==> config.mk <==
export PLATFORM = asap7
export DESIGN_NAME = dec_ctrl_hazard_flat
export DESIGN_NICKNAME = d
export VERILOG_FILES = /design/src/rtl/dec_ctrl_hazard_if.sv /design/src/rtl/dec_ctrl_hazard.sv /design/src/flat_wrapper.sv
export SDC_FILE = /design/constraint.sdc
export NUM_CORES = 1
export LEC_CHECK = 0
export BUFFER_PORTS_ARGS = -buffer_cell BUFx2_ASAP7_75t_R
export CAP_MARGIN = 20
export CELL_PAD_IN_SITES_DETAIL_PLACEMENT = 1
export CELL_PAD_IN_SITES_GLOBAL_PLACEMENT = 1
export CORE_ASPECT_RATIO = 0.75
export CORE_UTILIZATION = 36
export CORNER = WC
export CTS_BUF_LIST = BUFx4_ASAP7_75t_R BUFx8_ASAP7_75t_R
export DETAILED_ROUTE_END_ITERATION = 8
export HOLD_SLACK_MARGIN = 6.0
export PLACE_DENSITY = 0.86
export SLEW_MARGIN = 20
export SYNTH_ARGS = -nofsm -noshare
export SYNTH_HDL_FRONTEND = slang
export SYNTH_SLANG_ARGS = --single-unit
==> constraint.sdc <==
# times in ps, capacitances in fF
create_clock -name clk -period 1390 [get_ports clk]
set_input_delay 208.5 -clock clk [delete_from_list [all_inputs] [get_ports clk]]
set_output_delay 208.5 -clock clk [all_outputs]
set_load 10 [all_outputs]
==> src/rtl/dec_ctrl_hazard_if.sv <==
// Decode-stage bus: instruction and operand sources toward decode, decoded controls and
// forwarded operands back toward the register file / ID-EX register.
interface dec_ctrl_hazard_if;
  localparam int unsigned XLEN = 32;
  localparam int unsigned RAW  = 5;
  localparam int unsigned ALUW = 5;
  localparam int unsigned BRW  = 4;

  logic [XLEN-1:0] inst;
  logic [XLEN-1:0] rf_rd1;
  logic [XLEN-1:0] rf_rd2;
  logic [XLEN-1:0] aluOutE;
  logic [XLEN-1:0] resM;
  logic [XLEN-1:0] rstW;

  logic [XLEN-1:0] rd1;
  logic [XLEN-1:0] rd2;
  logic [XLEN-1:0] num;
  logic [RAW-1:0]  wra;
  logic [ALUW-1:0] aluOP;
  logic [BRW-1:0]  brOP;
  logic            sA0;
  logic            sA;
  logic            sB;
  logic            sWRD;
  logic            sByte;
  logic            dMemWe;
  logic            regWe;
  logic            pause;

  modport master (
    output inst, rf_rd1, rf_rd2, aluOutE, resM, rstW,
    input  rd1, rd2, num, wra, aluOP, brOP, sA0, sA, sB, sWRD, sByte, dMemWe, regWe, pause
  );

  modport slave (
    input  inst, rf_rd1, rf_rd2, aluOutE, resM, rstW,
    output rd1, rd2, num, wra, aluOP, brOP, sA0, sA, sB, sWRD, sByte, dMemWe, regWe, pause
  );
endinterface

==> src/rtl/dec_ctrl_hazard.sv <==
// Decode-stage control: instruction decode, immediate extension, operand forwarding and
// load-use stall, with an internal E/M/W destination tracker.
module dec_ctrl_hazard (
  input  logic             clk,
  input  logic             rstn,
  dec_ctrl_hazard_if.slave bus
);
  localparam int unsigned XLEN = 32;
  localparam int unsigned RAW  = 5;
  localparam int unsigned OPW  = 6;
  localparam int unsigned ALUW = 5;
  localparam int unsigned BRW  = 4;
  localparam int unsigned IMMW = 16;

  localparam logic [OPW-1:0] OP_SPECIAL = 6'h00;
  localparam logic [OPW-1:0] OP_REGIMM  = 6'h01;
  localparam logic [OPW-1:0] OP_J       = 6'h02;
  localparam logic [OPW-1:0] OP_JAL     = 6'h03;
  localparam logic [OPW-1:0] OP_BEQ     = 6'h04;
  localparam logic [OPW-1:0] OP_BNE     = 6'h05;
  localparam logic [OPW-1:0] OP_BLEZ    = 6'h06;
  localparam logic [OPW-1:0] OP_BGTZ    = 6'h07;
  localparam logic [OPW-1:0] OP_ADDI    = 6'h08;
  localparam logic [OPW-1:0] OP_ADDIU   = 6'h09;
  localparam logic [OPW-1:0] OP_SLTI    = 6'h0A;
  localparam logic [OPW-1:0] OP_SLTIU   = 6'h0B;
  localparam logic [OPW-1:0] OP_ANDI    = 6'h0C;
  localparam logic [OPW-1:0] OP_ORI     = 6'h0D;
  localparam logic [OPW-1:0] OP_XORI    = 6'h0E;
  localparam logic [OPW-1:0] OP_LUI     = 6'h0F;
  localparam logic [OPW-1:0] OP_LB      = 6'h20;
  localparam logic [OPW-1:0] OP_LW      = 6'h23;
  localparam logic [OPW-1:0] OP_SB      = 6'h28;
  localparam logic [OPW-1:0] OP_SW      = 6'h2B;

  localparam logic [OPW-1:0] FN_SLL  = 6'h00;
  localparam logic [OPW-1:0] FN_SRL  = 6'h02;
  localparam logic [OPW-1:0] FN_SRA  = 6'h03;
  localparam logic [OPW-1:0] FN_SLLV = 6'h04;
  localparam logic [OPW-1:0] FN_SRLV = 6'h06;
  localparam logic [OPW-1:0] FN_SRAV = 6'h07;
  localparam logic [OPW-1:0] FN_JR   = 6'h08;
  localparam logic [OPW-1:0] FN_JALR = 6'h09;
  localparam logic [OPW-1:0] FN_ADD  = 6'h20;
  localparam logic [OPW-1:0] FN_ADDU = 6'h21;
  localparam logic [OPW-1:0] FN_SUB  = 6'h22;
  localparam logic [OPW-1:0] FN_SUBU = 6'h23;
  localparam logic [OPW-1:0] FN_AND  = 6'h24;
  localparam logic [OPW-1:0] FN_OR   = 6'h25;
  localparam logic [OPW-1:0] FN_XOR  = 6'h26;
  localparam logic [OPW-1:0] FN_NOR  = 6'h27;
  localparam logic [OPW-1:0] FN_SLT  = 6'h2A;
  localparam logic [OPW-1:0] FN_SLTU = 6'h2B;

  localparam logic [ALUW-1:0] ALU_ADD  = 5'd0;
  localparam logic [ALUW-1:0] ALU_SUB  = 5'd1;
  localparam logic [ALUW-1:0] ALU_AND  = 5'd2;
  localparam logic [ALUW-1:0] ALU_OR   = 5'd3;
  localparam logic [ALUW-1:0] ALU_XOR  = 5'd4;
  localparam logic [ALUW-1:0] ALU_NOR  = 5'd5;
  localparam logic [ALUW-1:0] ALU_SLT  = 5'd6;
  localparam logic [ALUW-1:0] ALU_SLTU = 5'd7;
  localparam logic [ALUW-1:0] ALU_SLL  = 5'd8;
  localparam logic [ALUW-1:0] ALU_SRL  = 5'd9;
  localparam logic [ALUW-1:0] ALU_SRA  = 5'd10;
  localparam logic [ALUW-1:0] ALU_LUI  = 5'd11;
  localparam logic [ALUW-1:0] ALU_LINK = 5'd12;

  localparam logic [BRW-1:0] BR_NONE = 4'd0;
  localparam logic [BRW-1:0] BR_BEQ  = 4'd1;
  localparam logic [BRW-1:0] BR_BNE  = 4'd2;
  localparam logic [BRW-1:0] BR_BLEZ = 4'd3;
  localparam logic [BRW-1:0] BR_BGTZ = 4'd4;
  localparam logic [BRW-1:0] BR_BLTZ = 4'd5;
  localparam logic [BRW-1:0] BR_BGEZ = 4'd6;
  localparam logic [BRW-1:0] BR_J    = 4'd7;
  localparam logic [BRW-1:0] BR_JAL  = 4'd8;
  localparam logic [BRW-1:0] BR_JR   = 4'd9;
  localparam logic [BRW-1:0] BR_JALR = 4'd10;

  localparam logic [RAW-1:0] REG_ZERO = 5'd0;
  localparam logic [RAW-1:0] REG_RA   = 5'd31;

  typedef struct packed {
    logic [RAW-1:0] wra;
    logic           we;
    logic           load;
  } trk_t;

  logic [OPW-1:0]  op;
  logic [OPW-1:0]  funct;
  logic [RAW-1:0]  rs;
  logic [RAW-1:0]  rt;
  logic [RAW-1:0]  rd;
  logic [RAW-1:0]  shamt;
  logic [IMMW-1:0] imm16;

  assign op    = bus.inst[31:26];
  assign rs    = bus.inst[25:21];
  assign rt    = bus.inst[20:16];
  assign rd    = bus.inst[15:11];
  assign shamt = bus.inst[10:6];
  assign funct = bus.inst[5:0];

  logic [ALUW-1:0] alu_op;
  logic [BRW-1:0]  br_op;
  logic [RAW-1:0]  wra;
  logic            s_a0;
  logic            s_a;
  logic            s_b;
  logic            s_wrd;
  logic            s_byte;
  logic            dmem_we;
  logic            reg_we;
  logic            is_load;
  logic            s_imme;
  logic            sign_ext;

  // Instruction decode; anything not recognised leaves every control at zero (NOP).
  always_comb begin
    alu_op   = ALU_ADD;
    br_op    = BR_NONE;
    wra      = REG_ZERO;
    s_a0     = 1'b0;
    s_a      = 1'b0;
    s_b      = 1'b0;
    s_wrd    = 1'b0;
    s_byte   = 1'b0;
    dmem_we  = 1'b0;
    reg_we   = 1'b0;
    is_load  = 1'b0;
    s_imme   = 1'b0;
    sign_ext = 1'b0;
    case (op)
      OP_SPECIAL: begin
        case (funct)
          FN_ADD, FN_ADDU: begin alu_op = ALU_ADD;  reg_we = 1'b1; wra = rd; end
          FN_SUB, FN_SUBU: begin alu_op = ALU_SUB;  reg_we = 1'b1; wra = rd; end
          FN_AND:          begin alu_op = ALU_AND;  reg_we = 1'b1; wra = rd; end
          FN_OR:           begin alu_op = ALU_OR;   reg_we = 1'b1; wra = rd; end
          FN_XOR:          begin alu_op = ALU_XOR;  reg_we = 1'b1; wra = rd; end
          FN_NOR:          begin alu_op = ALU_NOR;  reg_we = 1'b1; wra = rd; end
          FN_SLT:          begin alu_op = ALU_SLT;  reg_we = 1'b1; wra = rd; end
          FN_SLTU:         begin alu_op = ALU_SLTU; reg_we = 1'b1; wra = rd; end
          FN_SLL: begin
            alu_op = ALU_SLL; s_imme = 1'b1; s_a0 = 1'b1; s_b = 1'b1; reg_we = 1'b1; wra = rd;
          end
          FN_SRL: begin
            alu_op = ALU_SRL; s_imme = 1'b1; s_a0 = 1'b1; s_b = 1'b1; reg_we = 1'b1; wra = rd;
          end
          FN_SRA: begin
            alu_op = ALU_SRA; s_imme = 1'b1; s_a0 = 1'b1; s_b = 1'b1; reg_we = 1'b1; wra = rd;
          end
          FN_SLLV: begin alu_op = ALU_SLL; s_a0 = 1'b1; reg_we = 1'b1; wra = rd; end
          FN_SRLV: begin alu_op = ALU_SRL; s_a0 = 1'b1; reg_we = 1'b1; wra = rd; end
          FN_SRAV: begin alu_op = ALU_SRA; s_a0 = 1'b1; reg_we = 1'b1; wra = rd; end
          FN_JR:   begin br_op = BR_JR; end
          FN_JALR: begin
            br_op = BR_JALR; alu_op = ALU_LINK; s_a = 1'b1; reg_we = 1'b1; wra = rd;
          end
          default: begin end
        endcase
      end
      OP_REGIMM: begin
        if (rt == 5'd0) begin
          br_op = BR_BLTZ; sign_ext = 1'b1;
        end else if (rt == 5'd1) begin
          br_op = BR_BGEZ; sign_ext = 1'b1;
        end
      end
      OP_J:   br_op = BR_J;
      OP_JAL: begin
        br_op = BR_JAL; alu_op = ALU_LINK; s_a = 1'b1; reg_we = 1'b1; wra = REG_RA;
      end
      OP_BEQ:  begin br_op = BR_BEQ;  sign_ext = 1'b1; end
      OP_BNE:  begin br_op = BR_BNE;  sign_ext = 1'b1; end
      OP_BLEZ: begin br_op = BR_BLEZ; sign_ext = 1'b1; end
      OP_BGTZ: begin br_op = BR_BGTZ; sign_ext = 1'b1; end
      OP_ADDI, OP_ADDIU: begin
        alu_op = ALU_ADD; sign_ext = 1'b1; s_b = 1'b1; reg_we = 1'b1; wra = rt;
      end
      OP_SLTI:  begin alu_op = ALU_SLT;  sign_ext = 1'b1; s_b = 1'b1; reg_we = 1'b1; wra = rt; end
      OP_SLTIU: begin alu_op = ALU_SLTU; sign_ext = 1'b1; s_b = 1'b1; reg_we = 1'b1; wra = rt; end
      OP_ANDI:  begin alu_op = ALU_AND; s_b = 1'b1; reg_we = 1'b1; wra = rt; end
      OP_ORI:   begin alu_op = ALU_OR;  s_b = 1'b1; reg_we = 1'b1; wra = rt; end
      OP_XORI:  begin alu_op = ALU_XOR; s_b = 1'b1; reg_we = 1'b1; wra = rt; end
      OP_LUI:   begin alu_op = ALU_LUI; s_b = 1'b1; reg_we = 1'b1; wra = rt; end
      OP_LW, OP_LB: begin
        alu_op = ALU_ADD; s_b = 1'b1; sign_ext = 1'b1; s_wrd = 1'b1; is_load = 1'b1;
        reg_we = 1'b1; wra = rt; s_byte = (op == OP_LB);
      end
      OP_SW, OP_SB: begin
        alu_op = ALU_ADD; s_b = 1'b1; sign_ext = 1'b1; dmem_we = 1'b1; s_byte = (op == OP_SB);
      end
      default: begin end
    endcase
  end

  // Shift amount travels through the immediate path as a small unsigned value.
  logic [IMMW-1:0] imm_sel;
  logic [XLEN-1:0] num_c;

  always_comb begin
    imm_sel = s_imme ? {11'b0, shamt} : imm16;
    num_c   = sign_ext ? {{(XLEN-IMMW){imm_sel[IMMW-1]}}, imm_sel}
                       : {{(XLEN-IMMW){1'b0}}, imm_sel};
  end

  assign imm16 = bus.inst[15:0];

  trk_t trk_e;
  trk_t trk_m;
  trk_t trk_w;
  trk_t trk_e_nxt;
  logic pause_c;

  // A stalled instruction enters E as a bubble so it is not seen as a producer twice.
  always_comb begin
    trk_e_nxt = '0;
    if (!pause_c) begin
      trk_e_nxt.wra  = wra;
      trk_e_nxt.we   = reg_we && (wra != REG_ZERO);
      trk_e_nxt.load = is_load;
    end
  end

  always_ff @(posedge clk or negedge rstn) begin
    if (!rstn) begin
      trk_e <= '0;
      trk_m <= '0;
      trk_w <= '0;
    end else begin
      trk_w <= trk_m;
      trk_m <= trk_e;
      trk_e <= trk_e_nxt;
    end
  end

  function automatic logic fwd_hit(input trk_t t, input logic [RAW-1:0] r);
    fwd_hit = t.we && (t.wra == r);
  endfunction

  logic [XLEN-1:0] rd1_c;
  logic [XLEN-1:0] rd2_c;

  // Youngest producer wins; $0 is never forwarded.
  always_comb begin
    rd1_c = bus.rf_rd1;
    if (rs != REG_ZERO) begin
      if (fwd_hit(trk_e, rs))      rd1_c = bus.aluOutE;
      else if (fwd_hit(trk_m, rs)) rd1_c = bus.resM;
      else if (fwd_hit(trk_w, rs)) rd1_c = bus.rstW;
    end
  end

  always_comb begin
    rd2_c = bus.rf_rd2;
    if (rt != REG_ZERO) begin
      if (fwd_hit(trk_e, rt))      rd2_c = bus.aluOutE;
      else if (fwd_hit(trk_m, rt)) rd2_c = bus.resM;
      else if (fwd_hit(trk_w, rt)) rd2_c = bus.rstW;
    end
  end

  // Load data is not ready until M, so a consumer directly behind a load waits one cycle.
  always_comb begin
    pause_c = trk_e.load && trk_e.we &&
              (((rs != REG_ZERO) && (trk_e.wra == rs)) ||
               ((rt != REG_ZERO) && (trk_e.wra == rt)));
  end

  assign bus.rd1    = rd1_c;
  assign bus.rd2    = rd2_c;
  assign bus.num    = num_c;
  assign bus.wra    = wra;
  assign bus.aluOP  = alu_op;
  assign bus.brOP   = br_op;
  assign bus.sA0    = s_a0;
  assign bus.sA     = s_a;
  assign bus.sB     = s_b;
  assign bus.sWRD   = s_wrd;
  assign bus.sByte  = s_byte;
  assign bus.dMemWe = dmem_we;
  assign bus.regWe  = reg_we;
  assign bus.pause  = pause_c;
endmodule

==> src/flat_wrapper.sv <==
// flat-port wrapper written by rule: the top's interface ports become plain ports
module dec_ctrl_hazard_flat 
  (clk, rstn, bus_inst, bus_rf_rd1, bus_rf_rd2, bus_aluOutE, bus_resM, bus_rstW, bus_rd1, bus_rd2, bus_num, bus_wra, bus_aluOP, bus_brOP, bus_sA0, bus_sA, bus_sB, bus_sWRD, bus_sByte, bus_dMemWe, bus_regWe, bus_pause);
  dec_ctrl_hazard_if bus_i ();
  input  logic clk;
  input  logic rstn;
  input wire logic [$bits(bus_i.inst)-1:0] bus_inst;
  input wire logic [$bits(bus_i.rf_rd1)-1:0] bus_rf_rd1;
  input wire logic [$bits(bus_i.rf_rd2)-1:0] bus_rf_rd2;
  input wire logic [$bits(bus_i.aluOutE)-1:0] bus_aluOutE;
  input wire logic [$bits(bus_i.resM)-1:0] bus_resM;
  input wire logic [$bits(bus_i.rstW)-1:0] bus_rstW;
  output wire logic [$bits(bus_i.rd1)-1:0] bus_rd1;
  output wire logic [$bits(bus_i.rd2)-1:0] bus_rd2;
  output wire logic [$bits(bus_i.num)-1:0] bus_num;
  output wire logic [$bits(bus_i.wra)-1:0] bus_wra;
  output wire logic [$bits(bus_i.aluOP)-1:0] bus_aluOP;
  output wire logic [$bits(bus_i.brOP)-1:0] bus_brOP;
  output wire logic [$bits(bus_i.sA0)-1:0] bus_sA0;
  output wire logic [$bits(bus_i.sA)-1:0] bus_sA;
  output wire logic [$bits(bus_i.sB)-1:0] bus_sB;
  output wire logic [$bits(bus_i.sWRD)-1:0] bus_sWRD;
  output wire logic [$bits(bus_i.sByte)-1:0] bus_sByte;
  output wire logic [$bits(bus_i.dMemWe)-1:0] bus_dMemWe;
  output wire logic [$bits(bus_i.regWe)-1:0] bus_regWe;
  output wire logic [$bits(bus_i.pause)-1:0] bus_pause;
  assign bus_i.inst = bus_inst;
  assign bus_i.rf_rd1 = bus_rf_rd1;
  assign bus_i.rf_rd2 = bus_rf_rd2;
  assign bus_i.aluOutE = bus_aluOutE;
  assign bus_i.resM = bus_resM;
  assign bus_i.rstW = bus_rstW;
  assign bus_rd1 = bus_i.rd1;
  assign bus_rd2 = bus_i.rd2;
  assign bus_num = bus_i.num;
  assign bus_wra = bus_i.wra;
  assign bus_aluOP = bus_i.aluOP;
  assign bus_brOP = bus_i.brOP;
  assign bus_sA0 = bus_i.sA0;
  assign bus_sA = bus_i.sA;
  assign bus_sB = bus_i.sB;
  assign bus_sWRD = bus_i.sWRD;
  assign bus_sByte = bus_i.sByte;
  assign bus_dMemWe = bus_i.dMemWe;
  assign bus_regWe = bus_i.regWe;
  assign bus_pause = bus_i.pause;
  dec_ctrl_hazard u_core (.clk(clk), .rstn(rstn), .bus(bus_i));
endmodule
==> asap7_excerpts/config.mk <==
# From asap7/config.mk (excerpt)
# The design's config.mk overrides what is set with ?=.
export DONT_USE_CELLS          = *x1p*_ASAP7* *xp*_ASAP7*
export DONT_USE_CELLS          += SDF* ICG*
export IO_PLACER_H             ?= M4
export IO_PLACER_V             ?= M5
export PLACE_DENSITY ?= 0.60
export MIN_ROUTING_LAYER       ?= M2
export MIN_CLK_ROUTING_LAYER   ?= M4
export MAX_ROUTING_LAYER       ?= M7
==> asap7_excerpts/tech.lef <==
# From asap7/lef/asap7_tech_1x_201209.lef (excerpt)
LAYER M2
  TYPE ROUTING ;
  DIRECTION HORIZONTAL ;
  WIDTH 0.018 ;
  PITCH 0.045 0.036 ;
END M2
LAYER M3
  TYPE ROUTING ;
  DIRECTION VERTICAL ;
  PITCH 0.036 ;
  WIDTH 0.018 ;
END M3
LAYER M4
  TYPE ROUTING ;
  DIRECTION HORIZONTAL ;
  PITCH 0.048 ;
  WIDTH 0.024 ;
END M4
LAYER M5
  TYPE ROUTING ;
  DIRECTION VERTICAL ;
  PITCH 0.048 ;
  WIDTH 0.024 ;
END M5
LAYER M6
  TYPE ROUTING ;
  DIRECTION HORIZONTAL ;
  PITCH 0.064 ;
  WIDTH 0.032 ;
END M6
LAYER M7
  TYPE ROUTING ;
  DIRECTION VERTICAL ;
  PITCH 0.064 ;
  WIDTH 0.032 ;
  TYPE ROUTING ;
  DIRECTION VERTICAL ;
END M7
# From asap7/lef/asap7sc7p5t_28_R_1x_220121a.lef (excerpt)
SITE asap7sc7p5t
  CLASS CORE ;
  SIZE 0.054 BY 0.270 ;
END asap7sc7p5t
==> asap7_excerpts/setRC.tcl <==
# From asap7/setRC.tcl (excerpt)
# kohm/um and fF/um, for estimates until the routed wires are extracted.
set_layer_rc -layer M2 -resistance 4.62311E-02 -capacitance 1.84542E-01
set_layer_rc -layer M3 -resistance 3.63251E-02 -capacitance 1.53955E-01
set_layer_rc -layer M4 -resistance 2.03083E-02 -capacitance 1.89434E-01
set_layer_rc -layer M5 -resistance 1.93005E-02 -capacitance 1.71593E-01
set_layer_rc -layer M6 -resistance 1.18619E-02 -capacitance 1.76146E-01
set_layer_rc -layer M7 -resistance 1.25311E-02 -capacitance 1.47030E-01
set_wire_rc -signal -resistance 3.23151E-02 -capacitance 1.73323E-01
set_wire_rc -clock -resistance 5.13971E-02 -capacitance 1.44549E-01
==> asap7_excerpts/cells.lib <==
/* An excerpt, not the whole library; the values are those that the flow read. It holds, for a
   selection of cell families, the type with the most total area after synthesis of run 1. It also
   covers part of the worst setup path after synthesis of run 1. Delay tables are given for some
   arcs of that path. The other tables are samples, cut to their first index points. All files have
   the units and conditions of the first. Other cells, attributes and tables are omitted. */
/* asap7/lib/NLDM/asap7sc7p5t_AO_RVT_SS_nldm_211120.lib.gz */
library (asap7sc7p5t_AO_RVT_SS_nldm_211120) {
  delay_model : table_lookup;
  capacitive_load_unit (1,ff);
  leakage_power_unit : "1pW";
  time_unit : "1ps";
  voltage_unit : "1V";
  nom_temperature : 100;
  nom_voltage : 0.63;
  operating_conditions (PVT_0P63V_100C) {
    process : 1;
    temperature : 100;
    voltage : 0.63;
  }
  power_lut_template (power_template_7x7_x1) {
    variable_1 : input_transition_time;
    variable_2 : total_output_net_capacitance;
  }
  cell (AO22x1_ASAP7_75t_R) {
    area : 0.13122;
    leakage_power () {
      value : 1510.12;
    }
    pin (Y) {
      direction : output;
      function : "(A1 * A2) + (B1 * B2)";
      internal_power () {
        related_pin : "B2";
        when : "(!A1 * !A2 * B1)";
        rise_power (power_template_7x7_x1) {
          index_1 ("5, 10");
          index_2 ("0.72, 1.44, 2.88");
          values ( \
            "0.0840457, 0.0871808, 0.0898947", \
            "0.0824583, 0.0854014, 0.0881593" \
          );
        }
      }
    }
    pin (A1) {
      direction : input;
      capacitance : 0.347415;
    }
    pin (A2) {
      direction : input;
      capacitance : 0.380679;
    }
    pin (B1) {
      direction : input;
      capacitance : 0.36981;
    }
    pin (B2) {
      direction : input;
      capacitance : 0.395381;
    }
  }
}
/* asap7/lib/NLDM/asap7sc7p5t_INVBUF_RVT_SS_nldm_220122.lib.gz */
library (asap7sc7p5t_INVBUF_RVT_SS_nldm_211120) {
  lu_table_template (delay_template_7x7_x1) {
    variable_1 : input_net_transition;
    variable_2 : total_output_net_capacitance;
  }
  cell (BUFx2_ASAP7_75t_R) {
    area : 0.0729;
    pin (Y) {
      direction : output;
      function : "A";
      timing () {
        related_pin : "A";
        timing_sense : positive_unate;
        timing_type : combinational;
        cell_fall (delay_template_7x7_x1) {
          index_1 ("5, 10, 20, 40, 80, 160, 320");
          index_2 ("1.44, 2.88, 5.76, 11.52, 23.04, 46.08, 92.16");
          values ( \
            "27.6902, 32.3373, 40.2369, 54.6986, 82.7959, 138.678, 250.223", \
            "29.3422, 33.9744, 41.8852, 56.3616, 84.4575, 140.361, 251.908", \
            "32.9584, 37.607, 45.5072, 60.0092, 88.1342, 144.035, 255.588", \
            "39.9892, 44.6455, 52.5143, 66.8659, 94.9252, 150.788, 262.339", \
            "51.0861, 56.051, 64.2226, 78.8034, 106.827, 162.144, 273.686", \
            "65.5947, 71.0918, 79.6918, 94.6481, 122.853, 178.479, 288.892", \
            "84.2326, 90.3932, 99.7744, 115.247, 143.56, 199.475, 310.949" \
          );
        }
      }
    }
    pin (A) {
      direction : input;
      capacitance : 0.5065;
    }
  }
}
/* asap7/lib/NLDM/asap7sc7p5t_OA_RVT_SS_nldm_211120.lib.gz */
library (asap7sc7p5t_OA_RVT_SS_nldm_211120) {
  cell (OA21x2_ASAP7_75t_R) {
    area : 0.10206;
    leakage_power () {
      value : 2495.68;
    }
    pin (Y) {
      direction : output;
      function : "(A1 * B) + (A2 * B)";
    }
    pin (A1) {
      direction : input;
      capacitance : 0.513005;
    }
    pin (A2) {
      direction : input;
      capacitance : 0.542924;
    }
    pin (B) {
      direction : input;
      capacitance : 0.531608;
    }
  }
}
/* asap7/lib/NLDM/asap7sc7p5t_SEQ_RVT_SS_nldm_220123.lib */
library (asap7sc7p5t_SEQ_RVT_SS_nldm_220123) {
  cell (DFFASRHQNx1_ASAP7_75t_R) {
    area : 0.37908;
    leakage_power () {
      value : 4004.39;
    }
    pin (QN) {
      direction : output;
      function : "IQN";
    }
    pin (CLK) {
      direction : input;
      capacitance : 0.433982;
    }
    pin (D) {
      direction : input;
      capacitance : 0.527811;
    }
    pin (RESETN) {
      direction : input;
      capacitance : 0.704025;
    }
    pin (SETN) {
      direction : input;
      capacitance : 1.02641;
    }
    ff (IQN,IQNN) {
      clear : "!SETN";
      clocked_on : "CLK";
      next_state : "!D";
      preset : "!RESETN";
    }
  }
}
/* asap7/lib/NLDM/asap7sc7p5t_SIMPLE_RVT_SS_nldm_211120.lib.gz */
library (asap7sc7p5t_SIMPLE_RVT_SS_nldm_211120) {
  lu_table_template (delay_template_7x7_x1) {
    variable_1 : input_net_transition;
    variable_2 : total_output_net_capacitance;
  }
  power_lut_template (power_template_7x7_x1) {
    variable_1 : input_transition_time;
    variable_2 : total_output_net_capacitance;
  }
  cell (AND2x2_ASAP7_75t_R) {
    area : 0.08748;
    leakage_power () {
      value : 2258.46;
    }
    pin (Y) {
      direction : output;
      function : "(A * B)";
      internal_power () {
        related_pin : "B";
        rise_power (power_template_7x7_x1) {
          index_1 ("5, 10, 20");
          index_2 ("1.44, 2.88, 5.76");
          values ( \
            "0.138848, 0.144898, 0.150271", \
            "0.13715, 0.142799, 0.148319", \
            "0.133599, 0.138831, 0.144043" \
          );
        }
      }
    }
    pin (A) {
      direction : input;
      capacitance : 0.447496;
    }
    pin (B) {
      direction : input;
      capacitance : 0.490388;
    }
  }
  cell (AND3x1_ASAP7_75t_R) {
    area : 0.08748;
    pin (Y) {
      direction : output;
      function : "(A * B * C)";
      timing () {
        related_pin : "B";
        timing_sense : positive_unate;
        timing_type : combinational;
        cell_rise (delay_template_7x7_x1) {
          index_1 ("5, 10, 20, 40, 80, 160, 320");
          index_2 ("0.72, 1.44, 2.88, 5.76, 11.52, 23.04, 46.08");
          values ( \
            "33.6569, 39.564, 49.8215, 68.7837, 105.788, 179.452, 326.543", \
            "34.9345, 40.8306, 51.0762, 70.0418, 107.052, 180.686, 327.81", \
            "37.3614, 43.2361, 53.491, 72.458, 109.476, 183.121, 330.244", \
            "42.0792, 47.922, 58.1606, 77.1528, 114.174, 187.835, 334.959", \
            "49.7232, 55.8127, 66.2877, 85.4191, 122.484, 196.174, 343.306", \
            "61.1258, 67.4347, 78.0918, 97.4716, 134.817, 208.641, 355.692", \
            "77.8002, 84.6738, 95.8631, 115.464, 152.936, 227.205, 374.672" \
          );
        }
      }
    }
    pin (A) {
      direction : input;
      capacitance : 0.548668;
    }
    pin (B) {
      direction : input;
      capacitance : 0.511133;
    }
    pin (C) {
      direction : input;
      capacitance : 0.510343;
    }
  }
  cell (OR3x1_ASAP7_75t_R) {
    area : 0.08748;
    leakage_power () {
      value : 1201.74;
    }
    pin (Y) {
      direction : output;
      function : "(A) + (B) + (C)";
    }
    pin (A) {
      direction : input;
      capacitance : 0.549179;
    }
    pin (B) {
      direction : input;
      capacitance : 0.510903;
    }
    pin (C) {
      direction : input;
      capacitance : 0.511424;
    }
  }
}
# ---- The excerpt's cells in the synthesized netlist of run 1
# cell_type count total_area_um2
set synth_cell_usage {}
lappend synth_cell_usage {AND2x2 159 13.909}
lappend synth_cell_usage {AO22x1 64 8.398}
lappend synth_cell_usage {DFFASRHQNx1 19 7.203}
lappend synth_cell_usage {OA21x2 68 6.940}
lappend synth_cell_usage {OR3x1 77 6.736}
lappend synth_cell_usage {BUFx2 61 4.447}
lappend synth_cell_usage {AND3x1 11 0.962}
lappend synth_cell_usage {{types not in the excerpt (30)} 220 22.074}
lappend synth_cell_usage {{all cells} 679 70.669}

# ---- Cell delays on the worst setup path before layout of run 1
# OpenSTA, ideal clock, no wires.
dict set report synth_path_start {
  kind {in2out}
  input_arrival_ps 208.5
}
# cell_type arc edge_in_out input_slew_ps fanout output_load_fF cell_delay_ps
set synth_arcs {}
lappend synth_arcs {BUFx3 {A -> Y} {fall -> fall} 0.0 10 6.39 33.3}
lappend synth_arcs {OR4x1 {B -> Y} {fall -> fall} 28.4 3 3.33 77.0}
lappend synth_arcs {NOR2x2 {A -> Y} {fall -> rise} 48.5 10 4.73 35.4}
lappend synth_arcs {AND3x1 {B -> Y} {rise -> rise} 44.9 1 0.59 41.9}
lappend synth_arcs {BUFx3 {A -> Y} {rise -> rise} 19.0 7 13.37 53.8}
lappend synth_arcs {NAND2x1 {B -> Y} {rise -> fall} 68.9 3 1.61 28.7}
lappend synth_arcs {AND2x2 {B -> Y} {fall -> fall} 32.9 2 10.53 62.9}
lappend synth_arcs {OA21x2 {B -> Y} {fall -> fall} 58.9 16 17.60 83.9}
lappend synth_arcs {BUFx2 {A -> Y} {fall -> fall} 95.5 1 10.00 78.0}
dict set report synth_path_end {
  t_arrival_ps 703.6
  required_time_ps 1181.5
  path_slack_ps 477.9
}

==> results.sh, run 1 <==
export IMPL_status="complete, no violations"
export IMPL_fp_row_count=44
export IMPL_grt_max_degree=34
export IMPL_cp_required_ps=1182
export IMPL_final_net_count=1139
export IMPL_cts_hold_buf=0
export IMPL_synth_top_cells_by_count="AND2x2 (159), AO21x1 (82), OR3x1 (77), OA21x2 (68), AO22x1 (64)"
export IMPL_overflow=0
export IMPL_drive_gt1_share_pct=62.2
export IMPL_worst_clock_skew_ps=2.42
export IMPL_clk_pin_slew_ps=30
export IMPL_synth_xor_area_share_pct=6.19
export IMPL_tns_ps=0
export IMPL_grtUsageTotal_pct=11.9
export IMPL_gp_congestion=0.574
export IMPL_synth_simple_gate_area_share_pct=37.2
export IMPL_yosys_top_cells_area="AND2x2 (20%), AO22x1 (12%), DFFASRHQNx1 (10%)"
export IMPL_max_cap_violations=0
export IMPL_synthCells=679
export IMPL_synth_most_common_cell="AND2x2"
export IMPL_p_leak_nw=1220
export IMPL_crit_arrival_ps=756
export IMPL_synth_top_area_cell="AND2x2"
export IMPL_grt_pass1_wl_um=3920
export IMPL_start_util_pct=36.8
export IMPL_routedWlPerCell_um=2.59
export IMPL_cts_tree="done"
export IMPL_cts_setup_buffers=0
export IMPL_clock_path_buffers=2
export IMPL_drtAntennaViolNets=0
export IMPL_grt_pass1_vias=7348
export IMPL_worst_pin_slew_ps=221
export IMPL_port_buffers=310
export IMPL_place_area_sq_um=91.1
export IMPL_insertion_delay_ps=72
export IMPL_finalCriticalPeriod_ps=965
export IMPL_synth_comb_area_leader="simple AND/OR/NAND/NOR gates"
export IMPL_core_area_sq_um=192
export IMPL_ys_seq_elements=19
export IMPL_cpMostUsedCell="BUFx2"
export IMPL_htree_levels=1
export IMPL_fmaxAchievable_mhz=1040
export IMPL_finalSetupViolCount=0
export IMPL_io_pins=312
export IMPL_die_area_sq_um=257
export IMPL_ys_types=37
export IMPL_diodes=0
export IMPL_vias=7736
export IMPL_endpoint_kind="output port"
export IMPL_viasPerCell=7.50
export IMPL_drtPass1Iterations=4
export IMPL_power_density_nw_per_um2=885
export IMPL_min_delay_path_class="flip-flop to flip-flop"
export IMPL_max_slew_margin_rel_pct=30.9
export IMPL_fin_area_sq_um=91.5
export IMPL_async_reset_ff_share_pct=100
export IMPL_finalHoldViolCount=0
export IMPL_hold_depth=1
export IMPL_critical_path_startpoint_type="input pin"
export IMPL_worst_r2r_cell_count=6
export IMPL_syn_area_sq_um=70.7
export IMPL_worst_setup_path_type="input pin to output port"
export IMPL_slew_viol_final=0
export IMPL_yosys_warnings=1
export IMPL_period_share_pct=69.4
export IMPL_slowest_stage="BUFx2"
export IMPL_path_cells="BUFx2 > OR4x1 > NOR2x1 > BUFx2 > NOR2x1 > BUFx2 > AO22x1 > AO21x1 > BUFx2"
export IMPL_ys_flop_type="DFFASRHQNx1"
export IMPL_drt_wl_total_um=2670
export IMPL_irDropWorstVdd_uv=335
export IMPL_ys_seq_area_share_pct=10.2
export IMPL_cts_sinks=19
export IMPL_synth_adder_area_share_pct=0
export IMPL_syn_area_per_cell_sq_um=0.104
export IMPL_rsz0062_at_grt="false"
export IMPL_cts_root_buf="BUFx4"
export IMPL_synth_compound_area_share_pct=35.8
export IMPL_syn_to_final_growth_pct=29.5
export IMPL_die_x_um=18.2
export IMPL_die_y_um=14.1
export IMPL_cts_buffers=3
export IMPL_first_iter_violations=125
export IMPL_dp_hpwl_um=2130
export IMPL_cts_resized=0
export IMPL_finalPower_w=0.0000809
export IMPL_yosys_area_top_type_share_pct=19.7
export IMPL_whs_ps=86.9
export IMPL_crit_fanout=33
export IMPL_post_route_drc_count=0
export IMPL_max_stage_delay_ps=99
==> worst max-delay path, delay by kind of cell <==
| kind | cells | cell delay [ps] |
|---|---|---|
| buf+inv | 4 | 284 |
| simple gates | 3 | 148 |
| compound gates | 2 | 102 |
==> kinds of logic after synthesis <==
family,Yosys count
DFF,19
xor gates and xnor gates,27
other,2
and+or+nand+nor,293
buffers and inverters,104
AOI/OAI and AO/OA,234
==> layer usage <==
| layer | global-route usage (%) | vias up | wire length [um] | part of all wire, % |
|---|---|---|---|---|
| M7 | 0 | - | 0 | 0 |
| M6 | 0 | 0 | 0 | 0 |
| M5 | 3.90 | 0 | 174 | 6.5 |
| M4 | 4.80 | 172 | 435 | 16 |
| M3 | 21.5 | 692 | 1100 | 41 |
| M2 | 28.3 | 3980 | 967 | 36 |
| M1 | - | 2892 | - | - |
==> where the power goes <==
group | total (W) | internal (W) | switching [W]
Combinational | 0.0000633 | 0.0000248 | 0.0000373
Sequential | 0.0000100 | 0.00000915 | 0.000000844
Clock | 0.00000764 | 0.00000404 | 0.00000359
==> sequential cells by signal, summed over array words and instances, names as in the netlist <==
name / cells
u_core.trk_e: 7
u_core.trk_m: 6
u_core.trk_w: 6
==> path summary, 6_finish.rpt <==
kind | start | end | slack (ps)
max | bus_inst[18] | bus_rd2[28] | 425
min | u_core.trk_e[1]$_DFF_PN0_ | u_core.trk_m[1]$_DFF_PN0_ | 87
max reg2reg | u_core.trk_e[2]$_DFF_PN0_ | u_core.trk_e[1]$_DFF_PN0_ | 875
min reg2reg | u_core.trk_e[1]$_DFF_PN0_ | u_core.trk_m[1]$_DFF_PN0_ | 87
max in group asynchronous | rstn | u_core.trk_w[6]$_DFF_PN0_ | 1209
min in group asynchronous | rstn | u_core.trk_e[4]$_DFF_PN0_ | 147
==> final cells by class <==
class | instances | area (sq um)
clock buffer | 4 | 0.408
fill | 1556 | 100
inverter | 27 | 1.18
multi-input combinational | 554 | 55.9
sequential | 19 | 7.20
tap | 88 | 2.57
tie | 20 | 0.875
timing repair buffer | 320 | 23.3
==> cell usage in the layout, fill, tap and decap left out, drive strengths merged <==
cell type / Yosys / routed
AO211: 1 / 1
NAND2: 3 / 3
OAI21: 3 / 3
AND3: 11 / 11
XOR2: 12 / 12
NAND3: 1 / 1
OR2: 7 / 7
AO32: 5 / 5
TIELO: 1 / 1
INV: 27 / 27
AOI21: 2 / 2
OR4: 6 / 6
OA211: 1 / 1
OA21: 68 / 68
OR5: 2 / 2
AO22: 64 / 64
BUF: 77 / 324
AND5: 3 / 3
OAI22: 3 / 3
AO21: 82 / 82
NOR2: 14 / 14
DFFASRHQN: 19 / 19
NOR3: 1 / 1
TIEHI: 1 / 19
XNOR2: 15 / 15
AND4: 9 / 9
OA31: 1 / 1
AO221: 4 / 4
OR3: 77 / 77
AND2: 159 / 159
==> per-stage QoR <==
step | instances | utilization [%] | setup slack [ps]
2_1_floorplan | 697 | - | 478
3_3_place_gp | 1028 | 47.5 | 449
3_5_place_dp | 1028 | 47.5 | 433
4_1_cts | 1032 | 47.7 | 430
5_1_grt | 1032 | 47.7 | 403
6_report | 1032 | 47.7 | 425
Power figures use the tool's default switching activity.
==> run 2, diff against run 1 <==
--- a/config.mk
+++ b/config.mk
@@ -10,12 +10,12 @@
 export CELL_PAD_IN_SITES_DETAIL_PLACEMENT = 1
 export CELL_PAD_IN_SITES_GLOBAL_PLACEMENT = 1
 export CORE_ASPECT_RATIO = 0.75
-export CORE_UTILIZATION = 36
+export CORE_UTILIZATION = 30
 export CORNER = WC
 export CTS_BUF_LIST = BUFx4_ASAP7_75t_R BUFx8_ASAP7_75t_R
 export DETAILED_ROUTE_END_ITERATION = 8
 export HOLD_SLACK_MARGIN = 6.0
-export PLACE_DENSITY = 0.86
+export PLACE_DENSITY = 0.77
 export SLEW_MARGIN = 20
 export SYNTH_ARGS = -nofsm -noshare
 export SYNTH_HDL_FRONTEND = slang
==> constraint.sdc (replaced) <==
# times in ps, capacitances in fF
create_clock -name clk -period 782 [get_ports clk]
set_input_delay 117.3 -clock clk [delete_from_list [all_inputs] [get_ports clk]]
set_output_delay 117.3 -clock clk [all_outputs]
set_load 10 [all_outputs]
==> run 2 against run 1 <==
Compared with the run above: clock-buffer cell count decreased by 1; global-route usage down 1.1 points; critical path depth fell by 1; largest power group unchanged; highest routed layer unchanged; critical endpoint is now bus_rd1[29].
==> results.sh, run 2 (synthesized netlist as in run 1, its figures left out) <==
export IMPL_mostFrequentLayoutCells="BUFx2 (318), AND2x2 (159), AO21x1 (82)"
export IMPL_cts_buffers=3
export IMPL_grtUsageTotal_pct=10.8
export IMPL_power_density_nw_per_um2=1550
export IMPL_fin_ws_ps=31.3
export IMPL_worst_setup_path_type="flip-flop to output port"
export IMPL_grt_max_degree=33
export IMPL_drtPass1Iterations=4
export IMPL_crit_fanout=14
export IMPL_top_register="u_core.trk_e"
export IMPL_placement_setup_worst_slack_ps=77.2
export IMPL_p_leak_nw=1250
export IMPL_final_net_count=1147
export IMPL_finalSetupViolCount=0
export IMPL_critical_path_startpoint_type="flip-flop"
export IMPL_finalHoldViolCount=0
export IMPL_vias=7893
export IMPL_grt_pass1_wl_um=4110
export IMPL_whs_ps=51.9
export IMPL_wl_m2_um=1140
export IMPL_min_delay_path_class="input pin to async pin"
export IMPL_cts_resized=0
export IMPL_fp_row_count=48
export IMPL_fmaxAchievable_mhz=1330
export IMPL_tns_ps=0
export IMPL_clk_pin_slew_ps=37
export IMPL_diodes=0
export IMPL_status="complete, no violations"
export IMPL_rr_startpoint="u_core.trk_e[6]$_DFF_PN0_"
export IMPL_cts_setup_buffers=0
export IMPL_grt_pass1_vias=7426
export IMPL_io_pins=312
export IMPL_die_x_um=19.7
export IMPL_rrSetupSlack_ps=295
export IMPL_gp_congestion=0.604
export IMPL_crit_arrival_ps=633
export IMPL_largest_reg_flops=7
export IMPL_cts_sinks=19
export IMPL_overflow=0
export IMPL_cts_hold_buf=0
export IMPL_max_slew_margin_rel_pct=32.0
export IMPL_dp_hpwl_um=2210
export IMPL_insertion_delay_ps=76
export IMPL_clock_path_buffers=2
export IMPL_wl_m4_um=356
export IMPL_post_route_drc_count=0
export IMPL_endpoint_kind="output port"
export IMPL_slowest_stage="DFFASRHQNx1"
export IMPL_syn_to_final_growth_pct=31.1
export IMPL_port_buffers=310
export IMPL_max_stage_delay_ps=112
export IMPL_slew_viol_final=0
export IMPL_htree_levels=1
export IMPL_routedWlPerCell_um=2.71
export IMPL_max_cap_violations=0
export IMPL_path_cells="XNOR2x2 > OR5x1 > OR2x2 > BUFx3 > AND2x2 > OR3x1 > AO21x1 > BUFx2"
export IMPL_finalCriticalPeriod_ps=751
export IMPL_rsz0062_at_grt="false"
export IMPL_drt_wl_total_um=2840
export IMPL_period_share_pct=96.0
export IMPL_wl_m3_um=1180
export IMPL_die_area_sq_um=302
export IMPL_start_util_pct=30.9
export IMPL_viasPerCell=7.53
export IMPL_cts_tree="done"
export IMPL_core_area_sq_um=229
export IMPL_final_util_pct=40.5
export IMPL_worst_r2r_cell_count=7
export IMPL_die_y_um=15.3
export IMPL_drtAntennaViolNets=0
export IMPL_worst_clock_skew_ps=4.58
export IMPL_top_regs="u_core.trk_e: 7 flops, u_core.trk_m: 6 flops, u_core.trk_w: 6 flops"
export IMPL_drive_gt1_share_pct=62.5
export IMPL_first_iter_violations=123
export IMPL_irDropWorstVdd_uv=590
export IMPL_cts_root_buf="BUFx4"
export IMPL_finalPower_w=0.000144
export IMPL_worst_pin_slew_ps=218
export IMPL_reg2reg_to="u_core.trk_e[1]$_DFF_PN0_"
export IMPL_final_common_cell="BUFx2"
export IMPL_cp_required_ps=665
[run 2: area by class of cell]
type                       instances  area [sq um]
fill                            1658           136
multi-input combinational        554          55.9
timing repair buffer             328          24.3
sequential                        19          7.20
tap                               96          2.80
inverter                          27          1.18
tie                               20         0.875
clock buffer                       3         0.306
clock inverter                     1        0.0875
[run 2: where the power goes]
| part | leakage [nW] | internal, W | total [W] | switching, W |
|---|---|---|---|---|
| combinational | 1210 | 0.0000443 | 0.000112 | 0.0000666 |
| sequential | 37.8 | 0.0000162 | 0.0000177 | 0.00000149 |
| clock | 6.36 | 0.00000595 | 0.0000139 | 0.00000793 |
[run 2: routing by layer]
| layer | vias up | track usage [%] | part of all wire [%] |
|---|---|---|---|
| M1 | 2909 | - | - |
| M2 | 4157 | 26.0 | 40 |
| M3 | 657 | 19.8 | 42 |
| M4 | 170 | 4.04 | 13 |
| M5 | 0 | 2.90 | 5.7 |
| M6 | 0 | 0 | 0 |
| M7 | - | 0 | 0 |
[run 2: stage by stage]
stage	instance area, sq um	std cells
6_report	92.7	1048
5_1_grt	92.7	1048
4_1_cts	92.7	1048
3_5_place_dp	92.3	1044
3_3_place_gp	92.3	1044
2_1_floorplan	71.5	697
[run 2: critical path, delay by kind of cell, from the launching register on]
family / cells / cell delay [ps]
xor gates and xnor gates: 1 / 63
buffers and inverters: 2 / 111
DFF: 1 / 112
and+or+nand+nor: 4 / 228
AOI/OAI and AO/OA: 1 / 35
[run 2: worst max-delay path by stage]
| stage | start | depth (start not counted) | slack, ps | end |
|---|---|---|---|---|
| floorplan | bus_inst[28] | 9 | 52 | bus_num[17] |
| global placement | bus_inst[25] | 9 | 79 | bus_rd1[29] |
| detailed placement | bus_inst[25] | 9 | 77 | bus_rd1[29] |
| CTS | u_core.trk_w[6]$_DFF_PN0_ | 8 | 30 | bus_rd1[29] |
| global route | u_core.trk_w[6]$_DFF_PN0_ | 8 | 17 | bus_rd1[27] |
| finish | u_core.trk_w[6]$_DFF_PN0_ | 8 | 31 | bus_rd1[29] |
==> run 3, diff against run 2 <==
--- a/config.mk
+++ b/config.mk
@@ -10,12 +10,12 @@
 export CELL_PAD_IN_SITES_DETAIL_PLACEMENT = 1
 export CELL_PAD_IN_SITES_GLOBAL_PLACEMENT = 1
 export CORE_ASPECT_RATIO = 0.75
-export CORE_UTILIZATION = 30
+export CORE_UTILIZATION = 34
 export CORNER = WC
 export CTS_BUF_LIST = BUFx4_ASAP7_75t_R BUFx8_ASAP7_75t_R
 export DETAILED_ROUTE_END_ITERATION = 8
 export HOLD_SLACK_MARGIN = 6.0
-export PLACE_DENSITY = 0.77
+export PLACE_DENSITY = 0.82
 export SLEW_MARGIN = 20
 export SYNTH_ARGS = -nofsm -noshare
 export SYNTH_HDL_FRONTEND = slang
==> constraint.sdc (replaced) <==
# times in ps, capacitances in fF
create_clock -name clk -period 760 [get_ports clk]
set_input_delay 114 -clock clk [delete_from_list [all_inputs] [get_ports clk]]
set_output_delay 114 -clock clk [all_outputs]
set_load 10 [all_outputs]
==> run 3 against run 2 <==
Compared with the run above: via count fell by 0.66%; critical path depth unchanged; sequential cell count unchanged; global-route usage grew 0.83 points; critical path type unchanged; largest power group unchanged; highest routed layer unchanged.
==> results.sh, run 3 (synthesized netlist as in run 1, its figures left out) <==
export IMPL_largest_reg_flops=7
export IMPL_gp_congestion=0.580
export IMPL_p_leak_nw=1250
export IMPL_power_density_nw_per_um2=1600
export IMPL_viasPerCell=7.52
export IMPL_crit_arrival_ps=622
export IMPL_max_cap_violations=0
export IMPL_fmaxAchievable_mhz=1360
export IMPL_finalSetupViolCount=0
export IMPL_cp_required_ps=646
export IMPL_worst_r2r_cell_count=6
export IMPL_fp_row_count=45
export IMPL_drtPass1Iterations=5
export IMPL_mostFrequentLayoutCells="BUFx2 (318), AND2x2 (159), AO21x1 (82)"
export IMPL_crit_fanout=11
export IMPL_max_slew_margin_rel_pct=32.2
export IMPL_whs_ps=50.8
export IMPL_port_buffers=310
export IMPL_grt_pass1_wl_um=4020
export IMPL_grtUsageTotal_pct=11.6
export IMPL_grt_max_degree=34
export IMPL_start_util_pct=35.1
export IMPL_finalHoldViolCount=0
export IMPL_die_x_um=18.6
export IMPL_final_common_cell="BUFx2"
export IMPL_routedWlPerCell_um=2.65
export IMPL_tns_ps=0
export IMPL_grt_pass1_vias=7410
export IMPL_post_route_drc_count=0
export IMPL_rrSetupSlack_ps=240
export IMPL_cts_hold_buf=0
export IMPL_clk_pin_slew_ps=35
export IMPL_top_register="u_core.trk_e"
export IMPL_worst_clock_skew_ps=4.31
export IMPL_core_area_sq_um=201
export IMPL_worst_setup_path_type="flip-flop to output port"
export IMPL_multi_input_area_sq_um=55.9
export IMPL_slew_viol_final=0
export IMPL_wl_m4_um=352
export IMPL_drtAntennaViolNets=0
export IMPL_rsz0062_at_grt="false"
export IMPL_io_pins=312
export IMPL_critical_path_startpoint_type="flip-flop"
export IMPL_worst_pin_slew_ps=217
export IMPL_final_util_pct=45.9
export IMPL_min_delay_path_class="input pin to async pin"
export IMPL_dp_hpwl_um=2170
export IMPL_die_y_um=14.5
export IMPL_cts_buffers=3
export IMPL_cts_tree="done"
export IMPL_die_area_sq_um=270
export IMPL_status="complete, no violations"
export IMPL_drive_gt1_share_pct=62.5
export IMPL_wl_m2_um=1070
export IMPL_fin_area_sq_um=92.5
export IMPL_cts_sinks=19
export IMPL_insertion_delay_ps=75
export IMPL_top_regs="u_core.trk_e: 7 flops, u_core.trk_m: 6 flops, u_core.trk_w: 6 flops"
export IMPL_cts_setup_buffers=0
export IMPL_irDropWorstVdd_uv=607
export IMPL_diodes=0
export IMPL_syn_to_final_growth_pct=30.9
export IMPL_place_area_sq_um=92.1
export IMPL_cts_root_buf="BUFx4"
export IMPL_clock_path_buffers=2
export IMPL_stdcell_count=1043
export IMPL_nFillCells=1613
export IMPL_cts_resized=0
export IMPL_wl_m3_um=1140
export IMPL_endpoint_kind="output port"
export IMPL_overflow=0
export IMPL_finalCriticalPeriod_ps=736
export IMPL_vias=7841
export IMPL_seqCellArea_sq_um=7.20
export IMPL_final_net_count=1148
export IMPL_drt_wl_total_um=2760
export IMPL_dp_cells=1039
export IMPL_htree_levels=1
export IMPL_first_iter_violations=125
export IMPL_period_share_pct=96.8
## run 3: worst max-delay path, cell delays in order (launching register included)
cell	delay, ps
DFFASRHQNx1	111
XNOR2x2	64
OR5x1	79
OR2x2	65
BUFx3	53
AND2x2	37
OR3x1	46
AO21x1	34
BUFx2	54
## run 3: area by class of cell
type | count | share of cell area, %
sequential | 19 | 7.78
timing repair buffer | 329 | 26.3
multi-input combinational | 554 | 60.5
tie | 20 | 0.945
tap | 90 | 2.84
clock inverter | 1 | 0.0945
clock buffer | 3 | 0.331
inverter | 27 | 1.28
## run 3: final timing paths
kind                                           startpoint                        end
worst max-delay path            u_core.trk_w[6]$_DFF_PN0_                 bus_rd1[4]
worst min-delay path                                 rstn  u_core.trk_m[6]$_DFF_PN0_
worst max register to register  u_core.trk_e[2]$_DFF_PN0_  u_core.trk_e[1]$_DFF_PN0_
worst min register to register  u_core.trk_m[1]$_DFF_PN0_  u_core.trk_w[1]$_DFF_PN0_
max in group asynchronous                            rstn  u_core.trk_w[6]$_DFF_PN0_
min in group clk                u_core.trk_m[1]$_DFF_PN0_  u_core.trk_w[1]$_DFF_PN0_
## run 3: routing by layer
layer,part of all wire (%),vias to the layer above,GRT usage [%]
M2,39,4096,27.7
M7,0,-,0
M3,41,651,21.0
M4,13,182,3.63
M6,0,0,0
M1,-,2912,-
M5,7.4,0,4.63
## run 3: stage by stage
step                      setup slack [ps]  total power (W)
after floorplan                       36.9         0.000102
after global placement                75.0         0.000133
after detailed placement              75.0         0.000134
after CTS                             26.0         0.000148
after global routing                  6.42         0.000152
final                                 23.9         0.000148
## run 3: power by group
| group | switching (W) | internal, W | total (W) |
|---|---|---|---|
| combinational | 0.0000684 | 0.0000456 | 0.000115 |
| clock | 0.00000805 | 0.00000612 | 0.0000142 |
| sequential | 0.00000158 | 0.0000167 | 0.0000183 |
